### src/rtl/chan_pattern_generator.sv
// Channel stimulus source for the logic analyzer: counter, walking-one, LFSR and
// UART 8N1 patterns, all advanced on a prescaled tick and driven from registers.
module chan_pattern_generator #(
    parameter int unsigned CHANNEL_COUNT = 8,
    parameter int unsigned TICK_DIV      = 1000,
    parameter logic [15:0] LFSR_SEED     = 16'hACE1,
    parameter logic [7:0]  UART_SEED     = 8'h55
) (
    input  logic                     clk,
    input  logic                     reset,
    input  logic                     enable,
    input  logic [1:0]               mode,
    output logic [CHANNEL_COUNT-1:0] pattern_out,
    output logic                     tick,
    output logic                     wrap
);

    localparam int unsigned    PW         = (TICK_DIV > 1) ? $clog2(TICK_DIV) : 1;
    localparam logic [PW-1:0]  PRESC_LAST = PW'(TICK_DIV - 1);

    typedef enum logic [1:0] {
        M_COUNT = 2'd0,
        M_WALK  = 2'd1,
        M_LFSR  = 2'd2,
        M_UART  = 2'd3
    } mode_t;

    typedef enum logic [3:0] {
        U_IDLE0, U_IDLE1, U_START,
        U_D0, U_D1, U_D2, U_D3, U_D4, U_D5, U_D6, U_D7,
        U_STOP
    } uart_state_t;

    logic [PW-1:0]            presc_q,   presc_d;
    logic [CHANNEL_COUNT-1:0] pattern_q, pattern_d;
    logic                     tick_q,    tick_d;
    logic                     wrap_q,    wrap_d;
    logic                     loaded_q,  loaded_d;
    mode_t                    cur_mode_q, cur_mode_d;
    logic [15:0]              lfsr_q,    lfsr_d;
    uart_state_t              ustate_q,  ustate_d;
    logic [7:0]               ubyte_q,   ubyte_d;

    logic [CHANNEL_COUNT-1:0] count_next;
    logic [CHANNEL_COUNT-1:0] walk_next;
    logic [15:0]              lfsr_next;
    uart_state_t              ustate_next;

    function automatic logic [15:0] lfsr_step(input logic [15:0] s);
        return {s[14:0], s[15] ^ s[13] ^ s[12] ^ s[10]};
    endfunction

    function automatic uart_state_t uart_step(input uart_state_t s);
        if (s >= U_STOP) begin
            return U_IDLE0;
        end
        return uart_state_t'(4'(s) + 4'd1);
    endfunction

    // ch0 = TX line, ch1 = frame active (START through D7)
    function automatic logic [CHANNEL_COUNT-1:0] uart_drive(input uart_state_t s,
                                                            input logic [7:0] b);
        logic [CHANNEL_COUNT-1:0] p;
        logic [2:0]               idx;
        p   = '0;
        idx = 3'(4'(s) - 4'(U_D0));
        case (s)
            U_IDLE0, U_IDLE1, U_STOP: p[0] = 1'b1;
            U_START:                  p[1] = 1'b1;
            default: begin
                p[0] = b[idx];
                p[1] = 1'b1;
            end
        endcase
        return p;
    endfunction

    always_comb begin
        presc_d    = presc_q;
        pattern_d  = pattern_q;
        tick_d     = 1'b0;
        wrap_d     = 1'b0;
        loaded_d   = loaded_q;
        cur_mode_d = cur_mode_q;
        lfsr_d     = lfsr_q;
        ustate_d   = ustate_q;
        ubyte_d    = ubyte_q;

        count_next  = pattern_q + CHANNEL_COUNT'(1);
        walk_next   = {pattern_q[CHANNEL_COUNT-2:0], pattern_q[CHANNEL_COUNT-1]};
        lfsr_next   = lfsr_step(lfsr_q);
        ustate_next = uart_step(ustate_q);

        if (enable) begin
            if (presc_q != PRESC_LAST) begin
                presc_d = presc_q + PW'(1);
            end else begin
                presc_d = '0;
                tick_d  = 1'b1;
                // A pending load outranks the advance, so a wrap on this tick is lost
                if (!loaded_q || (mode != cur_mode_q)) begin
                    loaded_d   = 1'b1;
                    cur_mode_d = mode_t'(mode);
                    case (mode_t'(mode))
                        M_COUNT: pattern_d = '0;
                        M_WALK:  pattern_d = CHANNEL_COUNT'(1);
                        M_LFSR: begin
                            lfsr_d    = LFSR_SEED;
                            pattern_d = LFSR_SEED[CHANNEL_COUNT-1:0];
                        end
                        M_UART: begin
                            ustate_d  = U_IDLE0;
                            ubyte_d   = UART_SEED;
                            pattern_d = uart_drive(U_IDLE0, UART_SEED);
                        end
                    endcase
                end else begin
                    case (cur_mode_q)
                        M_COUNT: begin
                            pattern_d = count_next;
                            wrap_d    = (count_next == '0);
                        end
                        M_WALK: begin
                            pattern_d = walk_next;
                            wrap_d    = (walk_next == CHANNEL_COUNT'(1));
                        end
                        M_LFSR: begin
                            lfsr_d    = lfsr_next;
                            pattern_d = lfsr_next[CHANNEL_COUNT-1:0];
                            wrap_d    = (lfsr_next == LFSR_SEED);
                        end
                        M_UART: begin
                            ustate_d  = ustate_next;
                            pattern_d = uart_drive(ustate_next, ubyte_q);
                            if (ustate_next == U_STOP) begin
                                wrap_d  = 1'b1;
                                ubyte_d = ubyte_q + 8'd1;
                            end
                        end
                    endcase
                end
            end
        end
    end

    always_ff @(posedge clk) begin
        if (reset) begin
            presc_q    <= '0;
            pattern_q  <= '0;
            tick_q     <= 1'b0;
            wrap_q     <= 1'b0;
            loaded_q   <= 1'b0;
            cur_mode_q <= M_COUNT;
            lfsr_q     <= LFSR_SEED;
            ustate_q   <= U_IDLE0;
            ubyte_q    <= UART_SEED;
        end else begin
            presc_q    <= presc_d;
            pattern_q  <= pattern_d;
            tick_q     <= tick_d;
            wrap_q     <= wrap_d;
            loaded_q   <= loaded_d;
            cur_mode_q <= cur_mode_d;
            lfsr_q     <= lfsr_d;
            ustate_q   <= ustate_d;
            ubyte_q    <= ubyte_d;
        end
    end

    assign pattern_out = pattern_q;
    assign tick        = tick_q;
    assign wrap        = wrap_q;

endmodule

### config.mk
export PLATFORM = asap7
export DESIGN_NAME = chan_pattern_generator
export DESIGN_NICKNAME = d
export VERILOG_FILES = /design/src/rtl/chan_pattern_generator.sv
export SDC_FILE = /design/constraint.sdc
export NUM_CORES = 1
export LEC_CHECK = 0
export BUFFER_PORTS_ARGS = -buffer_cell BUFx2_ASAP7_75t_R
export CAP_MARGIN = 20
export CELL_PAD_IN_SITES_DETAIL_PLACEMENT = 1
export CELL_PAD_IN_SITES_GLOBAL_PLACEMENT = 1
export CORE_UTILIZATION = 49
export CORNER = TC
export CTS_CLUSTER_SIZE = 25
export DETAILED_ROUTE_END_ITERATION = 12
export PLACE_DENSITY_LB_ADDON = 0.1
export SYNTH_ARGS = -nofsm -noshare
export SYNTH_HDL_FRONTEND = slang
export SYNTH_SLANG_ARGS = --single-unit
### constraint.sdc
# times in ps, capacitances in fF
create_clock -name clk -period 380 [get_ports clk]
set_clock_uncertainty 10 [all_clocks]
set_input_delay 19 -clock clk [delete_from_list [all_inputs] [get_ports clk]]
set_output_delay 19 -clock clk [all_outputs]
set_load 3 [all_outputs]
-- After elaboration in Yosys (flattened, before gate mapping)
Cells that the tools add are included.
W data, S select, Z words.
- bits in registers: 51
- input bits: 5
- output and inout port bits: 10
- word-level logic and storage cells: 78
- add/subtract/negate cells: 5
- magnitude comparators: 2
- eq/ne operators: 15
- muxes and demuxes: 24
- bitwise gates (word level): 5
- reductions and logical operators: 18
- operators with widths (kind ; number):
    $mux W16 ; 3
    $mux W8 ; 5
    $pmux W8 S4 ; 1
    $pmux W8 S3 ; 1
    $mux W4 ; 5
    $add A8 B1 Y8 const B ; 2
    $eq A16 B16 Y1 const B ; 1
    $add A10 B1 Y10 const B ; 1
    $mux W10 ; 1
    $ne A10 B10 Y1 const B ; 1
    $eq A2 B2 Y1 const B ; 4
    $eq A8 B1 Y1 const B ; 1
    $logic_not A8 Y1 ; 1
    $reduce_and A4 Y1 ; 2
    $reduce_bool A2 Y1 ; 3
    $mux W1 ; 5
    $reduce_and A5 Y1 ; 1
    $add A4 B1 Y4 const B ; 1
    $eq A2 B1 Y1 const B ; 2
    $eq A4 B1 Y1 const B ; 1
    $eq A4 B2 Y1 const B ; 1
    $eq A4 B4 Y1 const B ; 1
    $ge A4 B4 Y1 const B ; 1
    $logic_not A2 Y1 ; 2
    other kinds (17) ; 22

-- Longest topological paths before layout
Gate-level depths: netlist (run 1).
- word-level depth: 9
- mapped depth: 8
- gate-level depth less buffers: 6

-- Least setup slack after synthesis (run 1)
No wires, ideal clock.
- kind: reg-to-reg
- start point: register presc_q[5]
- end point: register ubyte_q[5]
- setup time: 17.2 ps
- arrival time: 334.1 ps
- data required time: 352.8 ps
- slack: 18.7 ps
- cell stages (with the launch flop): 8
- path buffers: 1
- clock period less this slack: 361.3 ps
- cell sequence: DFFHQNx1 > OR3x1 > OR4x2 > OR4x1 > BUFx6f > OR5x1 > XOR2x2 > AND2x2
- word-level cells in the longest chain between the ends: 3
- ends and longest elaborated chain (item ; line ; source):
    from (decl) ; 34 ; logic [PW-1:0] presc_q, presc_d;
    from (signal assigned) ; 158 ; presc_q <= presc_d;
    $ne A10 B10 Y1 ; 95 ; if (presc_q != PRESC_LAST) begin
    $not A1 Y1 (no line) ; -- ;
    $reduce_and A5 Y1 (no line) ; -- ;
    to (signal assigned) ; 166 ; ubyte_q <= ubyte_d;
    to (decl) ; 42 ; logic [7:0] ubyte_q, ubyte_d;
Every way passes these cells.
A chain may end at the register's enable or synchronous reset.

-- Worst setup path in the final report (run 1)
- start point: register presc_q[6]
- end point: register pattern_q[7] (netlist: pattern_out[7])
- word-level cells in the longest chain between the ends: 3
- ends and longest elaborated chain (item ; line ; source):
    $ne A10 B10 Y1 ; 95 ;
    $not A1 Y1 (no line) ; -- ;
    $reduce_and A2 Y1 (no line) ; -- ;
    to (signal assigned) ; 159 ; pattern_q <= pattern_d;
    to (decl) ; 35 ; logic [CHANNEL_COUNT-1:0] pattern_q, pattern_d;
Every way passes these cells.

==> impl_results.html, run 1 <==
<table>
<tr><th>Metric</th><th>Value</th></tr>
<tr><th colspan="2">Clocking</th></tr>
<tr><td>Cts bufs inserted</td><td>5</td></tr>
<tr><td>Clock-pin slew reported for the worst setup and hold paths after clock tree synthesis</td><td>48 ps</td></tr>
<tr><td>Root buffer cell</td><td>BUFx2</td></tr>
<tr><td>Number of sinks handled by clock tree synthesis</td><td>51</td></tr>
<tr><td>CTS tree</td><td>built</td></tr>
<tr><td>Number of H-tree branching levels</td><td>2</td></tr>
<tr><td>Insertion delay to the later sink of the worst-skew pair</td><td>a little under 60 ps</td></tr>
<tr><td>Buffer depth of the longest clock path</td><td>2</td></tr>
<tr><th colspan="2">Timing</th></tr>
<tr><td>Final count of pins violating max slew</td><td>0</td></tr>
<tr><td>Period utilization</td><td>95.1%</td></tr>
<tr><td>Final Hold Viols</td><td>0</td></tr>
<tr><td>Least-Margin Pin Slew</td><td>between 100 and 150 ps</td></tr>
<tr><td>Post-route minimum period</td><td>roughly 360 ps</td></tr>
<tr><td>Max-slew headroom</td><td>about 62%</td></tr>
<tr><td>Post-Route Setup TNS</td><td>0 ps</td></tr>
<tr><td>Final setup violation count</td><td>0</td></tr>
<tr><td>Worst setup margin</td><td>between 15 and 20 ps</td></tr>
<tr><td>Unrepaired setup endpoints after global routing</td><td>false</td></tr>
<tr><td>Maximum clock rate</td><td>around 2800 MHz</td></tr>
<tr><th colspan="2">Yosys</th></tr>
<tr><td>Synth async-reset ratio</td><td>0%</td></tr>
<tr><td>Area share of the largest cell type after synthesis</td><td>34.2%</td></tr>
<tr><td>Distinct cells, synth</td><td>31</td></tr>
<tr><td>Post-Syn Area per Cell</td><td>between 0.1 and 0.15 um^2</td></tr>
<tr><td>Portion of the post-synthesis area used by sequential elements</td><td>34.2%</td></tr>
<tr><td>Syn_nets</td><td>roughly 370</td></tr>
<tr><td>Area of the mapped netlist</td><td>approximately 44 um^2</td></tr>
<tr><td>Cell types with the largest area share after synthesis</td><td>DFFHQNx1 34%, OR3x1 7.8%, OA21x2 5.9%, AO21x1 5.0%, NAND2x1 4.2%</td></tr>
<tr><td>Total number of yosys warnings</td><td>1</td></tr>
<tr><td>Synthesized flop and latch total</td><td>51</td></tr>
<tr><td>Cell type with the highest aggregate area in the netlist</td><td>DFFHQNx1</td></tr>
<tr><td>Top_reg_cell synth</td><td>DFFHQNx1</td></tr>
<tr><td>Number of standard cells after synthesis</td><td>between 300 and 400</td></tr>
<tr><th colspan="2">Final layout</th></tr>
<tr><td>Final design utilization</td><td>approximately 55%</td></tr>
<tr><td>Layout filler cell count</td><td>approximately 640</td></tr>
<tr><td>Antenna diode count</td><td>0</td></tr>
<tr><td>Area grow syn2layout</td><td>8.78%</td></tr>
<tr><td>Most frequent standard cell in the layout excluding fill and tap cells</td><td>DFFHQNx1</td></tr>
<tr><td>Commonest non-fill, non-tap cells in the layout</td><td>51 x DFFHQNx1, 39 x OR3x1, 38 x INVx1, 25 x OA21x2, 25 x AO21x1</td></tr>
<tr><td>Combined area of the multi-input logic cells</td><td>25.3 um^2</td></tr>
<tr><td>Fraction of layout instances using a drive strength above 1</td><td>a little under a third</td></tr>
<tr><td>Post-route non-filler standard cell count</td><td>around 450</td></tr>
<tr><td>Final layout net count</td><td>between 300 and 400</td></tr>
<tr><td>Seq. cell area</td><td>14.9 um^2</td></tr>
<tr><th colspan="2">Route</th></tr>
<tr><td>Routed length on M2</td><td>365 um</td></tr>
<tr><td>Wire length per cell after detailed routing</td><td>roughly 1.9 um</td></tr>
<tr><td>Amount of wire on M3 after detailed routing</td><td>approximately 440 um</td></tr>
<tr><td>Total Wirelength</td><td>856 um</td></tr>
<tr><td>Per-cell via count in the routed design</td><td>just over 7</td></tr>
<tr><td>Total number of vias</td><td>3157</td></tr>
<tr><td>Remaining antenna violation count</td><td>0</td></tr>
<tr><td>First-pass detailed-route iteration total</td><td>3</td></tr>
<tr><td>Wire length on M4</td><td>roughly 35 um</td></tr>
<tr><td>DRC Markers</td><td>0</td></tr>
<tr><td>Number of violations reported at the end of detailed-routing iteration 0</td><td>between 70 and 80</td></tr>
<tr><th colspan="2">Power</th></tr>
<tr><td>Static leakage</td><td>48.7 nW</td></tr>
<tr><td>Final Total Pwr</td><td>~0.26 mW</td></tr>
<tr><td>Max VDD drop</td><td>between 1500 and 2000 uV</td></tr>
<tr><td>Power per standard cell area</td><td>~5500 mW/mm^2</td></tr>
<tr><th colspan="2">Floorplanning</th></tr>
<tr><td>Initial cell density of the core</td><td>around half</td></tr>
<tr><td>Die height</td><td>about 11 um</td></tr>
<tr><td>Die ar.</td><td>~130 um^2</td></tr>
<tr><td>Number of top-level pins</td><td>15</td></tr>
<tr><td>Overall die width</td><td>between 10 and 15 um</td></tr>
<tr><td>CORE AREA</td><td>roughly 86 um^2</td></tr>
<tr><td>Total number of placement rows</td><td>34</td></tr>
<tr><th colspan="2">Setup path</th></tr>
<tr><td>Stage delay of the slowest cell on the critical path</td><td>roughly 96 ps</td></tr>
<tr><td>Internal reg-to-reg setup slack</td><td>19 ps</td></tr>
<tr><td>Peak fanout along the critical path</td><td>16</td></tr>
<tr><td>Chain of cells forming the critical path</td><td>OR3x1 &gt; OR4x2 &gt; OR5x1 &gt; OR2x2 &gt; OA21x2 &gt; OAI22x1</td></tr>
<tr><td>Highest-delay cell along the critical path</td><td>OR5x1</td></tr>
<tr><td>Critical Path RT</td><td>413 ps</td></tr>
<tr><td>Startpoint class of the critical path</td><td>flip-flop</td></tr>
<tr><td>Setup crit end kind</td><td>flip-flop</td></tr>
<tr><td>CP arrival</td><td>395 ps</td></tr>
<tr><td>Worst Path Class, Setup</td><td>flip-flop to flip-flop</td></tr>
<tr><th colspan="2">Placement</th></tr>
<tr><td>Final estimated routing congestion in global placement</td><td>0.551</td></tr>
<tr><td>I/O Buffers</td><td>14</td></tr>
<tr><td>Placed wire-length estimate</td><td>624 um</td></tr>
<tr><td>Setup Slack @ Placement</td><td>approximately 27 ps</td></tr>
<tr><td>Placed cells</td><td>between 400 and 500</td></tr>
<tr><th colspan="2">Worst hold path</th></tr>
<tr><td>Hold Path Class</td><td>input port to flip-flop</td></tr>
<tr><th colspan="2">Global route</th></tr>
<tr><td>Global-route wire length before repair</td><td>around 1.4 mm</td></tr>
<tr><td>Gr usage total</td><td>under 10%</td></tr>
<tr><td>Number of global-route vias before repair</td><td>roughly 3100</td></tr>
<tr><td>Pin count of the biggest net entering global routing</td><td>23</td></tr>
<tr><td>Total overflow reported by the global router</td><td>0</td></tr>
<tr><th colspan="2">Outcome</th></tr>
<tr><td>Run status</td><td>finished, final reports clean</td></tr>
<tr><th colspan="2">Job</th></tr>
<tr><td>Max capacitance violation total</td><td>0</td></tr>
</table>
## synthesized netlist by cell type, types with 6 or more instances
| cell type | number |
|---|---|
| AND3x1 | 18 |
| OAI22x1 | 6 |
| AND4x1 | 11 |
| OR5x1 | 6 |
| OA21x2 | 25 |
| AND2x2 | 17 |
| OR4x1 | 7 |
| INVx1 | 38 |
| OAI21x1 | 9 |
| DFFHQNx1 | 51 |
| BUFx2 | 20 |
| OR3x1 | 39 |
| OR2x2 | 10 |
| NAND2x1 | 21 |
| XNOR2x2 | 11 |
| OA211x2 | 7 |
| AO21x1 | 25 |
| NOR2x1 | 17 |
## critical path, delay by kind of cell, from the launching register on
family             cells  cell delay [ps]
DFF                    1               63
and+or+nand+nor        4              237
AOI/OAI and AO/OA      2               33
## power by group
part / internal (mW) / total, mW / switching, mW / leakage, nW
registers: 0.158 / 0.159 / 0.000762 / 11.1
logic: 0.00357 / 0.00928 / 0.00567 / 36.5
clock network: 0.0407 / 0.0935 / 0.0527 / 1.13
## per-stage QoR
stage	instance area, um^2	hold WS, ps
final	47.3	3.03
after global routing	47.3	2.12
after CTS	47.3	0.814
after detailed placement	46.3	46.2
after global placement	46.3	44.0
after floorplan	43.5	26.7
## cell families (layout without fill, tap and decap cells)
group           after synthesis  count (layout)  synth area share, %
simple gates                151             151                 31.7
xor+xnor                     14              14                 5.16
compound gates               86              86                 21.4
flops                        51              51                 34.2
buf+inv                      60              78                 7.64
## cell type report
| class | count | area share, % |
|---|---|---|
| Clock buffer | 6 | 1.69 |
| Sequential cell | 51 | 31.4 |
| Multi-Input combinational cell | 251 | 53.5 |
| Inverter | 39 | 3.63 |
| Tap cell | 68 | 4.19 |
| Clock inverter | 1 | 0.154 |
| Timing Repair Buffer | 32 | 5.42 |
## metal layers
metal  part of all wire (%)  vias up  global-route usage (%)
M7                        0        -                       0
M6                        0        0                       0
M5                      1.4        0                    1.43
M4                      4.1       14                    1.47
M3                       52       92                    17.3
M2                       43     1758                    18.6
M1                        -     1293                       -
## worst paths after layout
kind | startpoint | end | cells after the start
max reg2reg | presc_q[6]$_SDFFE_PP0P_ | pattern_out[7]$_SDFFE_PP0P_ | 6
max | presc_q[6]$_SDFFE_PP0P_ | pattern_out[7]$_SDFFE_PP0P_ | 6
min reg2reg | loaded_q$_SDFFE_PP0P_ | loaded_q$_SDFFE_PP0P_ | 1
min | enable | presc_q[1]$_SDFFE_PP0P_ | 4
## flip-flops by register name (all words and copies together), names as in the netlist
name and flops:
ubyte_q 8, pattern_out 8, presc_q 10, cur_mode_q 2
tick 1, loaded_q 1, lfsr_q 16, wrap 1
ustate_q 4
## repair_timing
| item | 4_1_cts | 5_1_grt |
|---|---|---|
| hold endpoints to repair | 2 | 1 |
| hold buffers | 1 | 1 |
| resized for setup | 0 | 0 |
| setup buffers | 0 | 0 |
No activity file was read; power rests on OpenSTA's default activity.
==> run 2: changes to the inputs <==
--- a/config.mk
+++ b/config.mk
@@ -8,8 +8,8 @@
 export BUFFER_PORTS_ARGS = -buffer_cell BUFx2_ASAP7_75t_R
 export CAP_MARGIN = 20
 export CELL_PAD_IN_SITES_DETAIL_PLACEMENT = 1
-export CELL_PAD_IN_SITES_GLOBAL_PLACEMENT = 1
-export CORE_UTILIZATION = 49
+export CELL_PAD_IN_SITES_GLOBAL_PLACEMENT = 2
+export CORE_UTILIZATION = 40
 export CORNER = TC
 export CTS_CLUSTER_SIZE = 25
 export DETAILED_ROUTE_END_ITERATION = 12
==> impl_results.html, run 2 (synthesis results as in run 1) <==
<table>
<tr><th>Metric</th><th>Value</th></tr>
<tr><th colspan="2">Floorplanning</th></tr>
<tr><td>Overall die width</td><td>12.4 um (+8.8%)</td></tr>
<tr><td>Number of top-level pins</td><td>15 (unchanged)</td></tr>
<tr><td>Die height</td><td>12.4 um (+8.8%)</td></tr>
<tr><td>Total number of placement rows</td><td>38 (+12%)</td></tr>
<tr><td>CORE AREA</td><td>106 um^2 (+23%)</td></tr>
<tr><td>Initial cell density of the core</td><td>40.9% (-9.5 points)</td></tr>
<tr><td>Die ar.</td><td>155 um^2 (+18%)</td></tr>
<tr><th colspan="2">Final layout</th></tr>
<tr><td>Post-route non-filler standard cell count</td><td>454 (+1.3%)</td></tr>
<tr><td>Final design utilization</td><td>44.7% (-10 points)</td></tr>
<tr><td>Register bank with the most flops</td><td>lfsr_q</td></tr>
<tr><td>Final layout net count</td><td>382 (-0.78%)</td></tr>
<tr><td>Commonest non-fill, non-tap cells in the layout</td><td>51 x DFFHQNx1, 39 x OR3x1, 38 x INVx1, 25 x OA21x2, 25 x AO21x1</td></tr>
<tr><td>Fraction of layout instances using a drive strength above 1</td><td>30.4% (-0.37 points)</td></tr>
<tr><td>Most frequent standard cell in the layout excluding fill and tap cells</td><td>DFFHQNx1</td></tr>
<tr><td>Largest register FFs</td><td>16 (unchanged)</td></tr>
<tr><td>Antenna diode count</td><td>0 (unchanged)</td></tr>
<tr><td>Layout filler cell count</td><td>705 (+11%)</td></tr>
<tr><td>Area grow syn2layout</td><td>9.28%</td></tr>
<tr><td>Regs by FF count</td><td>lfsr_q (16), presc_q (10)</td></tr>
<tr><th colspan="2">Route</th></tr>
<tr><td>Number of violations reported at the end of detailed-routing iteration 0</td><td>75 (-5.1%)</td></tr>
<tr><td>Total number of vias</td><td>3092 (-2.1%)</td></tr>
<tr><td>Total Wirelength</td><td>883 um (+3.2%)</td></tr>
<tr><td>DRC Markers</td><td>0 (unchanged)</td></tr>
<tr><td>Per-cell via count in the routed design</td><td>6.81 (-3.4%)</td></tr>
<tr><td>Remaining antenna violation count</td><td>0 (unchanged)</td></tr>
<tr><td>First-pass detailed-route iteration total</td><td>4 (+1)</td></tr>
<tr><td>Wire length per cell after detailed routing</td><td>1.94 um (+1.8%)</td></tr>
<tr><th colspan="2">Power</th></tr>
<tr><td>Combinational Power Share</td><td>3.5% (about the same)</td></tr>
<tr><td>P_sw</td><td>0.0589 mW (-0.40%)</td></tr>
<tr><td>Sequential cell fraction of total power</td><td>58.0% (-2.7 points)</td></tr>
<tr><td>Switching power share of the total</td><td>21.5% (-1.1 points)</td></tr>
<tr><td>Internal Dissipation</td><td>0.215 mW (+6.2%)</td></tr>
<tr><td>Power per standard cell area</td><td>5750 mW/mm^2 (+4.2%)</td></tr>
<tr><td>Power share of the clock group</td><td>38.5% (+2.7 points)</td></tr>
<tr><td>Max VDD drop</td><td>1860 uV (-4.6%)</td></tr>
<tr><td>Static leakage</td><td>48.4 nW (-0.45%)</td></tr>
<tr><td>Final Total Pwr</td><td>0.274 mW (+4.7%)</td></tr>
<tr><th colspan="2">Global route</th></tr>
<tr><td>Gr usage total</td><td>7.20% (-0.84 points)</td></tr>
<tr><td>Number of global-route vias before repair</td><td>3020 (-2.0%)</td></tr>
<tr><td>Total overflow reported by the global router</td><td>0 (unchanged)</td></tr>
<tr><td>Global-route wire length before repair</td><td>1.43 mm (+0.77%)</td></tr>
<tr><td>Pin count of the biggest net entering global routing</td><td>26 (+13%)</td></tr>
<tr><th colspan="2">Timing</th></tr>
<tr><td>Unrepaired setup endpoints after global routing</td><td>false</td></tr>
<tr><td>Post-Route Setup TNS</td><td>0 ps (unchanged)</td></tr>
<tr><td>Worst Hold Margin</td><td>1.01 ps (-2.02 ps)</td></tr>
<tr><td>Period utilization</td><td>94.4% (-0.65 points)</td></tr>
<tr><td>Max-slew headroom</td><td>70.1% (+7.8 points)</td></tr>
<tr><td>Least-Margin Pin Slew</td><td>95.6 ps (-25.1 ps)</td></tr>
<tr><td>Final count of pins violating max slew</td><td>0 (unchanged)</td></tr>
<tr><td>Final setup violation count</td><td>0 (unchanged)</td></tr>
<tr><td>Final Hold Viols</td><td>0 (unchanged)</td></tr>
<tr><td>Post-route minimum period</td><td>359 ps (-2.45 ps)</td></tr>
<tr><td>Maximum clock rate</td><td>2790 MHz (+0.68%)</td></tr>
<tr><th colspan="2">Setup path</th></tr>
<tr><td>Highest-delay cell along the critical path</td><td>DFFHQNx1</td></tr>
<tr><td>Peak fanout along the critical path</td><td>8 (-8)</td></tr>
<tr><td>Startpoint class of the critical path</td><td>flip-flop</td></tr>
<tr><td>Worst Path Class, Setup</td><td>flip-flop to flip-flop</td></tr>
<tr><td>Critical Path RT</td><td>419 ps (+6 ps)</td></tr>
<tr><td>Chain of cells forming the critical path</td><td>OR3x1 &gt; OR4x2 &gt; OR4x1 &gt; OR5x1 &gt; XOR2x2 &gt; AND2x2</td></tr>
<tr><td>Setup crit end kind</td><td>flip-flop</td></tr>
<tr><td>CP arrival</td><td>398 ps (+3 ps)</td></tr>
<tr><td>Stage delay of the slowest cell on the critical path</td><td>74 ps (-23 ps)</td></tr>
<tr><th colspan="2">Placement</th></tr>
<tr><td>Placed wire-length estimate</td><td>638 um (+2.4%)</td></tr>
<tr><td>Final estimated routing congestion in global placement</td><td>0.525 (-4.7%)</td></tr>
<tr><td>I/O Buffers</td><td>14 (unchanged)</td></tr>
<tr><td>Placed cells</td><td>443 (+0.91%)</td></tr>
<tr><th colspan="2">Clocking</th></tr>
<tr><td>Insertion delay to the later sink of the worst-skew pair</td><td>59 ps (about the same)</td></tr>
<tr><td>Post-CTS setup buffers</td><td>0 (unchanged)</td></tr>
<tr><td>CTS tree</td><td>built</td></tr>
<tr><td>Root buffer cell</td><td>BUFx2</td></tr>
<tr><td>Buffer depth of the longest clock path</td><td>2 (unchanged)</td></tr>
<tr><td>Number of sinks handled by clock tree synthesis</td><td>51 (unchanged)</td></tr>
<tr><td>Cts bufs inserted</td><td>5 (unchanged)</td></tr>
<tr><td>PostCTS Resize Cnt</td><td>0 (unchanged)</td></tr>
<tr><td>Clock-pin slew reported for the worst setup and hold paths after clock tree synthesis</td><td>49 ps (about the same)</td></tr>
<tr><td>Number of H-tree branching levels</td><td>2 (unchanged)</td></tr>
<tr><th colspan="2">Worst hold path</th></tr>
<tr><td>Hold Path Class</td><td>input port to flip-flop</td></tr>
<tr><th colspan="2">Outcome</th></tr>
<tr><td>Run status</td><td>finished, final reports clean</td></tr>
<tr><th colspan="2">Job</th></tr>
<tr><td>Max capacitance violation total</td><td>0 (unchanged)</td></tr>
</table>
==> run 2: cell types whose count changed in the layout (fill, tap and decap cells not counted), sizes merged <==
cell / previous run / this run
BUF: 38 / 37
INV: 40 / 39
==> run 2: critical path: cells and delay by family (launching register included) <==
family | cells | cell delay, ps
XOR/XNOR | 1 | 42
flip-flops | 1 | 74
AND/OR/NAND/NOR | 5 | 222
==> run 2: metal layers <==
metal | share of wire [%] | wire length (um) | GRT usage, % | up-vias
M1 | - | - | - | 1288
M2 | 43 | 384 | 16.7 | 1716
M3 | 52 | 458 | 15.3 | 75
M4 | 3.3 | 29 | 1.47 | 13
M5 | 1.2 | 11 | 1.25 | 0
M6 | 0 | 0 | 0 | 0
M7 | 0 | 0 | 0 | -
==> run 2: layout make-up <==
type / instances / area (um^2) / share of cell area (%)
well taps: 76 / 2.22 / 4.66
flip-flops and latches: 51 / 14.9 / 31.3
clock buffers: 8 / 1.08 / 2.27
inverters: 39 / 1.72 / 3.62
multi-input cells: 251 / 25.3 / 53.2
repair buffers: 29 / 2.35 / 4.94
==> run 2: worst paths after layout <==
kind / from / end / slack [ps] / cells past startpoint
worst min register to register: loaded_q$_SDFFE_PP0P_ / loaded_q$_SDFFE_PP0P_ / 43 / 1
worst max register to register: presc_q[6]$_SDFFE_PP0P_ / ubyte_q[5]$_SDFFE_PP0P_ / 21 / 6
worst max-delay path: presc_q[6]$_SDFFE_PP0P_ / ubyte_q[5]$_SDFFE_PP0P_ / 21 / 6
worst min-delay path: reset / presc_q[4]$_SDFFE_PP0P_ / 1 / 3
==> run 2: what timing repair did <==
action                                  4_1_cts  5_1_grt
endpoints found under the setup margin        0        0
endpoints found under the hold margin         2        0
hold buffers                                  3        0
==> run 2: metrics by stage <==
step                instance area [um^2]  setup WS, ps
floorplan                           43.5          18.7
global placement                    46.3          29.5
detailed placement                  46.3          26.7
CTS                                 47.6          19.8
global route                        47.6          10.5
finish                              47.6          21.2
==> run 2: power by group through the flow <==
stage | Clock, mW | Combinational, mW | Sequential [mW]
3_5_place_dp | 0 | 0.00898 | 0.166
3_3_place_gp | 0 | 0.00902 | 0.166
6_report | 0.105 | 0.00955 | 0.159
4_1_cts | 0.107 | 0.00957 | 0.159
5_1_grt | 0.112 | 0.0100 | 0.159
2_1_floorplan | 0 | 0.00668 | 0.166
==> run 3: changes to the inputs <==
--- a/config.mk
+++ b/config.mk
@@ -5,11 +5,12 @@
 export SDC_FILE = /design/constraint.sdc
 export NUM_CORES = 1
 export LEC_CHECK = 0
+export ABC_AREA = 1
 export BUFFER_PORTS_ARGS = -buffer_cell BUFx2_ASAP7_75t_R
 export CAP_MARGIN = 20
 export CELL_PAD_IN_SITES_DETAIL_PLACEMENT = 1
 export CELL_PAD_IN_SITES_GLOBAL_PLACEMENT = 2
-export CORE_UTILIZATION = 40
+export CORE_UTILIZATION = 41
 export CORNER = TC
 export CTS_CLUSTER_SIZE = 25
 export DETAILED_ROUTE_END_ITERATION = 12
==> impl_results.html, run 3 <==
<table>
<tr><th>Metric</th><th>Value</th></tr>
<tr><th colspan="2">Outcome</th></tr>
<tr><td>Run status</td><td>finished, final reports clean</td></tr>
<tr><th colspan="2">Timing</th></tr>
<tr><td>Maximum clock rate</td><td>3170 MHz (+14%)</td></tr>
<tr><td>Final setup violation count</td><td>0 (unchanged)</td></tr>
<tr><td>Post-route minimum period</td><td>315 ps (-43.7 ps)</td></tr>
<tr><td>Least-Margin Pin Slew</td><td>135 ps (+39.9 ps)</td></tr>
<tr><td>Period utilization</td><td>82.9% (-11 points)</td></tr>
<tr><td>Unrepaired setup endpoints after global routing</td><td>false</td></tr>
<tr><td>Worst Hold Margin</td><td>2.73 ps (+1.72 ps)</td></tr>
<tr><td>Final count of pins violating max slew</td><td>0 (unchanged)</td></tr>
<tr><td>Max-slew headroom</td><td>57.7% (-12 points)</td></tr>
<tr><td>Final Hold Viols</td><td>0 (unchanged)</td></tr>
<tr><td>Post-Route Setup TNS</td><td>0 ps (unchanged)</td></tr>
<tr><th colspan="2">Route</th></tr>
<tr><td>Number of violations reported at the end of detailed-routing iteration 0</td><td>34 (-55%)</td></tr>
<tr><td>Amount of wire on M3 after detailed routing</td><td>455 um (-0.66%)</td></tr>
<tr><td>DRC Markers</td><td>0 (unchanged)</td></tr>
<tr><td>Total Wirelength</td><td>903 um (+2.3%)</td></tr>
<tr><td>First-pass detailed-route iteration total</td><td>3 (-1)</td></tr>
<tr><td>Remaining antenna violation count</td><td>0 (unchanged)</td></tr>
<tr><td>Wire length per cell after detailed routing</td><td>1.87 um (-4.1%)</td></tr>
<tr><td>Routed length on M2</td><td>402 um (+4.7%)</td></tr>
<tr><td>Total number of vias</td><td>3068 (-0.78%)</td></tr>
<tr><td>Wire length on M4</td><td>31 um (+6.9%)</td></tr>
<tr><td>Per-cell via count in the routed design</td><td>6.34 (-6.9%)</td></tr>
<tr><th colspan="2">Clocking</th></tr>
<tr><td>Buffer depth of the longest clock path</td><td>2 (unchanged)</td></tr>
<tr><td>Insertion delay to the later sink of the worst-skew pair</td><td>59 ps (about the same)</td></tr>
<tr><td>Clock-pin slew reported for the worst setup and hold paths after clock tree synthesis</td><td>29 ps (-21 ps)</td></tr>
<tr><td>Number of sinks handled by clock tree synthesis</td><td>51 (unchanged)</td></tr>
<tr><td>CTS tree</td><td>built</td></tr>
<tr><td>Post-CTS setup buffers</td><td>0 (unchanged)</td></tr>
<tr><td>Cts bufs inserted</td><td>5 (unchanged)</td></tr>
<tr><td>Root buffer cell</td><td>BUFx4</td></tr>
<tr><td>Number of H-tree branching levels</td><td>2 (unchanged)</td></tr>
<tr><th colspan="2">Final layout</th></tr>
<tr><td>Largest register FFs</td><td>16 (unchanged)</td></tr>
<tr><td>Layout filler cell count</td><td>765 (+8.5%)</td></tr>
<tr><td>Seq. cell area</td><td>14.9 um^2 (unchanged)</td></tr>
<tr><td>Commonest non-fill, non-tap cells in the layout</td><td>59 x INVx1, 51 x DFFHQNx1, 33 x NOR2x1, 33 x NAND2x1, 22 x AO21x1</td></tr>
<tr><td>Regs by FF count</td><td>lfsr_q (16), presc_q (10)</td></tr>
<tr><td>Antenna diode count</td><td>0 (unchanged)</td></tr>
<tr><td>Register bank with the most flops</td><td>lfsr_q</td></tr>
<tr><td>Most frequent standard cell in the layout excluding fill and tap cells</td><td>INVx1</td></tr>
<tr><td>Fraction of layout instances using a drive strength above 1</td><td>25.6% (-4.8 points)</td></tr>
<tr><td>Final layout net count</td><td>410 (+7.3%)</td></tr>
<tr><td>Combined area of the multi-input logic cells</td><td>27.6 um^2 (+9.0%)</td></tr>
<tr><td>Post-route design area</td><td>50.7 um^2 (+6.7%)</td></tr>
<tr><td>Area grow syn2layout</td><td>7.81%</td></tr>
<tr><th colspan="2">Setup path</th></tr>
<tr><td>Setup crit end kind</td><td>flip-flop</td></tr>
<tr><td>Worst Path Class, Setup</td><td>flip-flop to flip-flop</td></tr>
<tr><td>CP delay by family, top</td><td>simple AND/OR/NAND/NOR gates</td></tr>
<tr><td>Startpoint class of the critical path</td><td>flip-flop</td></tr>
<tr><td>Critical Path RT</td><td>414 ps (-5 ps)</td></tr>
<tr><td>CP arrival</td><td>349 ps (-49 ps)</td></tr>
<tr><td>Peak fanout along the critical path</td><td>6 (-2)</td></tr>
<tr><td>Highest-delay cell along the critical path</td><td>DFFHQNx1</td></tr>
<tr><td>Stage delay of the slowest cell on the critical path</td><td>80 ps (+7 ps)</td></tr>
<tr><td>Worst path bufs/invs</td><td>2 (+2)</td></tr>
<tr><td>Chain of cells forming the critical path</td><td>INVx1 &gt; AOI21x1 &gt; NOR2x2 &gt; INVx3 &gt; AND2x4 &gt; NOR2x2 &gt; OR2x2 &gt; NAND3x2</td></tr>
<tr><td>Most used cell, CP</td><td>NOR2x2</td></tr>
<tr><td>Internal reg-to-reg setup slack</td><td>65 ps (+44 ps)</td></tr>
<tr><th colspan="2">Global route</th></tr>
<tr><td>Total overflow reported by the global router</td><td>0 (unchanged)</td></tr>
<tr><td>Gr usage total</td><td>7.10% (-0.10 points)</td></tr>
<tr><td>Global-route wire length before repair</td><td>1.49 mm (+4.2%)</td></tr>
<tr><td>Pin count of the biggest net entering global routing</td><td>20 (-23%)</td></tr>
<tr><td>Number of global-route vias before repair</td><td>3072 (+1.7%)</td></tr>
<tr><th colspan="2">Yosys</th></tr>
<tr><td>Post-Syn Area per Cell</td><td>0.122 um^2 (+1.7%)</td></tr>
<tr><td>Most frequent cells after synthesis</td><td>59 x INVx1, 51 x DFFHQNx1, 33 x NAND2x1, 33 x NOR2x1, 22 x AO21x1</td></tr>
<tr><td>Share of the synthesized area in compound gates (AO/OA/AOI/OAI)</td><td>26.1% (+4.7 points)</td></tr>
<tr><td>Portion of the post-synthesis area used by sequential elements</td><td>31.6% (-2.6 points)</td></tr>
<tr><td>Combinational family with the most area after synthesis</td><td>simple AND/OR/NAND/NOR gates</td></tr>
<tr><td>Top_reg_cell synth</td><td>DFFHQNx1</td></tr>
<tr><td>Synthesized-area fraction occupied by xor and xnor cells</td><td>3.07% (-2.1 points)</td></tr>
<tr><td>Number of standard cells after synthesis</td><td>385 (+6.4%)</td></tr>
<tr><td>Top-count cell post-synth</td><td>INVx1</td></tr>
<tr><td>Area share of the largest cell type after synthesis</td><td>31.6% (-2.6 points)</td></tr>
<tr><td>Total number of yosys warnings</td><td>1 (unchanged)</td></tr>
<tr><td>Distinct cells, synth</td><td>36 (+16%)</td></tr>
<tr><td>Adder-cell share of the synthesized area</td><td>0% (unchanged)</td></tr>
<tr><td>Cell type with the highest aggregate area in the netlist</td><td>DFFHQNx1</td></tr>
<tr><td>Area of the mapped netlist</td><td>47.1 um^2 (+8.1%)</td></tr>
<tr><td>Syn_nets</td><td>390 (+6.3%)</td></tr>
<tr><td>Synth async-reset ratio</td><td>0% (unchanged)</td></tr>
<tr><td>Simple logic cell fraction of the synthesized area</td><td>29.5% (-2.1 points)</td></tr>
<tr><td>Synthesized flop and latch total</td><td>51 (unchanged)</td></tr>
<tr><td>Cell types with the largest area share after synthesis</td><td>DFFHQNx1 32%, NAND2x1 6.1%, NOR2x1 6.1%, INVx1 5.5%, OAI21x1 5.2%</td></tr>
<tr><th colspan="2">Floorplanning</th></tr>
<tr><td>Total number of placement rows</td><td>39 (+2.6%)</td></tr>
<tr><td>CORE AREA</td><td>112 um^2 (+5.3%)</td></tr>
<tr><td>Number of top-level pins</td><td>15 (unchanged)</td></tr>
<tr><td>Overall die width</td><td>12.7 um (+2.3%)</td></tr>
<tr><td>Initial cell density of the core</td><td>42.0% (+1.1 points)</td></tr>
<tr><td>Die ar.</td><td>162 um^2 (+4.6%)</td></tr>
<tr><td>Die height</td><td>12.7 um (+2.3%)</td></tr>
<tr><th colspan="2">Power</th></tr>
<tr><td>Final Total Pwr</td><td>0.257 mW (-6.2%)</td></tr>
<tr><td>Max VDD drop</td><td>2130 uV (+14%)</td></tr>
<tr><td>Switching power share of the total</td><td>22.7% (+1.2 points)</td></tr>
<tr><td>Power per standard cell area</td><td>5060 mW/mm^2 (-12%)</td></tr>
<tr><td>P_sw</td><td>0.0583 mW (-0.96%)</td></tr>
<tr><td>Power share of the clock group</td><td>33.8% (-4.7 points)</td></tr>
<tr><td>Static leakage</td><td>49.1 nW (+1.3%)</td></tr>
<tr><td>Internal Dissipation</td><td>0.198 mW (-7.6%)</td></tr>
<tr><td>Sequential cell fraction of total power</td><td>61.8% (+3.8 points)</td></tr>
<tr><td>Combinational Power Share</td><td>4.4% (+0.9 points)</td></tr>
<tr><th colspan="2">Placement</th></tr>
<tr><td>Final estimated routing congestion in global placement</td><td>0.564 (+7.5%)</td></tr>
<tr><td>I/O Buffers</td><td>14 (unchanged)</td></tr>
<tr><td>Cell Area, Placed</td><td>49.5 um^2 (+7.1%)</td></tr>
<tr><td>Placed wire-length estimate</td><td>691 um (+8.3%)</td></tr>
<tr><th colspan="2">Worst hold path</th></tr>
<tr><td>Hold Path Class</td><td>input port to flip-flop</td></tr>
<tr><th colspan="2">Job</th></tr>
<tr><td>Max capacitance violation total</td><td>0 (unchanged)</td></tr>
</table>
## run 3: cells by family after synthesis
group,Yosys count
AND/OR/NAND/NOR,138
AO/OA/AOI/OAI,107
buffers and inverters,80
flip-flops,51
XOR/XNOR,9
## run 3: metal layers
layer  vias to the layer above  global-route usage [%]  part of all wire, %
M1                        1307                       -                    -
M2                        1686                    16.6                   45
M3                          58                    14.7                   50
M4                          17                    1.59                  3.4
M5                           0                    1.56                  1.4
M6                           0                       0                    0
M7                           -                       0                    0
## run 3: power groups by stage
| stage | sequential [mW] | combinational, mW | clock, mW |
|---|---|---|---|
| final | 0.159 | 0.0112 | 0.0868 |
| after global routing | 0.159 | 0.0120 | 0.0931 |
| after CTS | 0.159 | 0.0115 | 0.0895 |
| after detailed placement | 0.166 | 0.0106 | 0 |
| after global placement | 0.166 | 0.0105 | 0 |
| after floorplan | 0.166 | 0.00835 | 0 |
## run 3: tightest hold or removal path, cell delays in order
cell and delay [ps]:
BUFx2 13, BUFx2 39, AOI21x1 15
## run 3: per-stage QoR
step / std cells / util, % / setup WS, ps
5_1_grt: 484 / 45.3 / 51.0
4_1_cts: 484 / 45.3 / 63.3
2_1_floorplan: 385 / - / 74.0
6_report: 484 / 45.3 / 64.8
3_3_place_gp: 471 / 44.2 / 70.2
3_5_place_dp: 471 / 44.2 / 68.8
## run 3: final timing paths
path                            startpoint                 endpoint  cells after the start
setup / recovery  ustate_q[3]$_SDFFE_PP0P_  ubyte_q[6]$_SDFFE_PP1P_                      8
hold / removal                       reset  ubyte_q[3]$_SDFFE_PP0P_                      3
setup reg to reg  ustate_q[3]$_SDFFE_PP0P_  ubyte_q[6]$_SDFFE_PP1P_                      8
hold reg to reg    lfsr_q[15]$_SDFFE_PP1P_  lfsr_q[15]$_SDFFE_PP1P_                      1
## run 3: cell type report
type / count / area share (%)
inverters: 67 / 6.21
repair buffers: 26 / 3.94
flip-flops and latches: 51 / 29.3
multi-input cells: 254 / 54.4
clock buffers: 8 / 1.61
well taps: 78 / 4.48
## run 3: timing repair
action                                  CTS  global route
endpoints found under the setup margin    0             0
hold buffers                              5             0
hold endpoints to repair                 11             0
resized for setup                         0             0
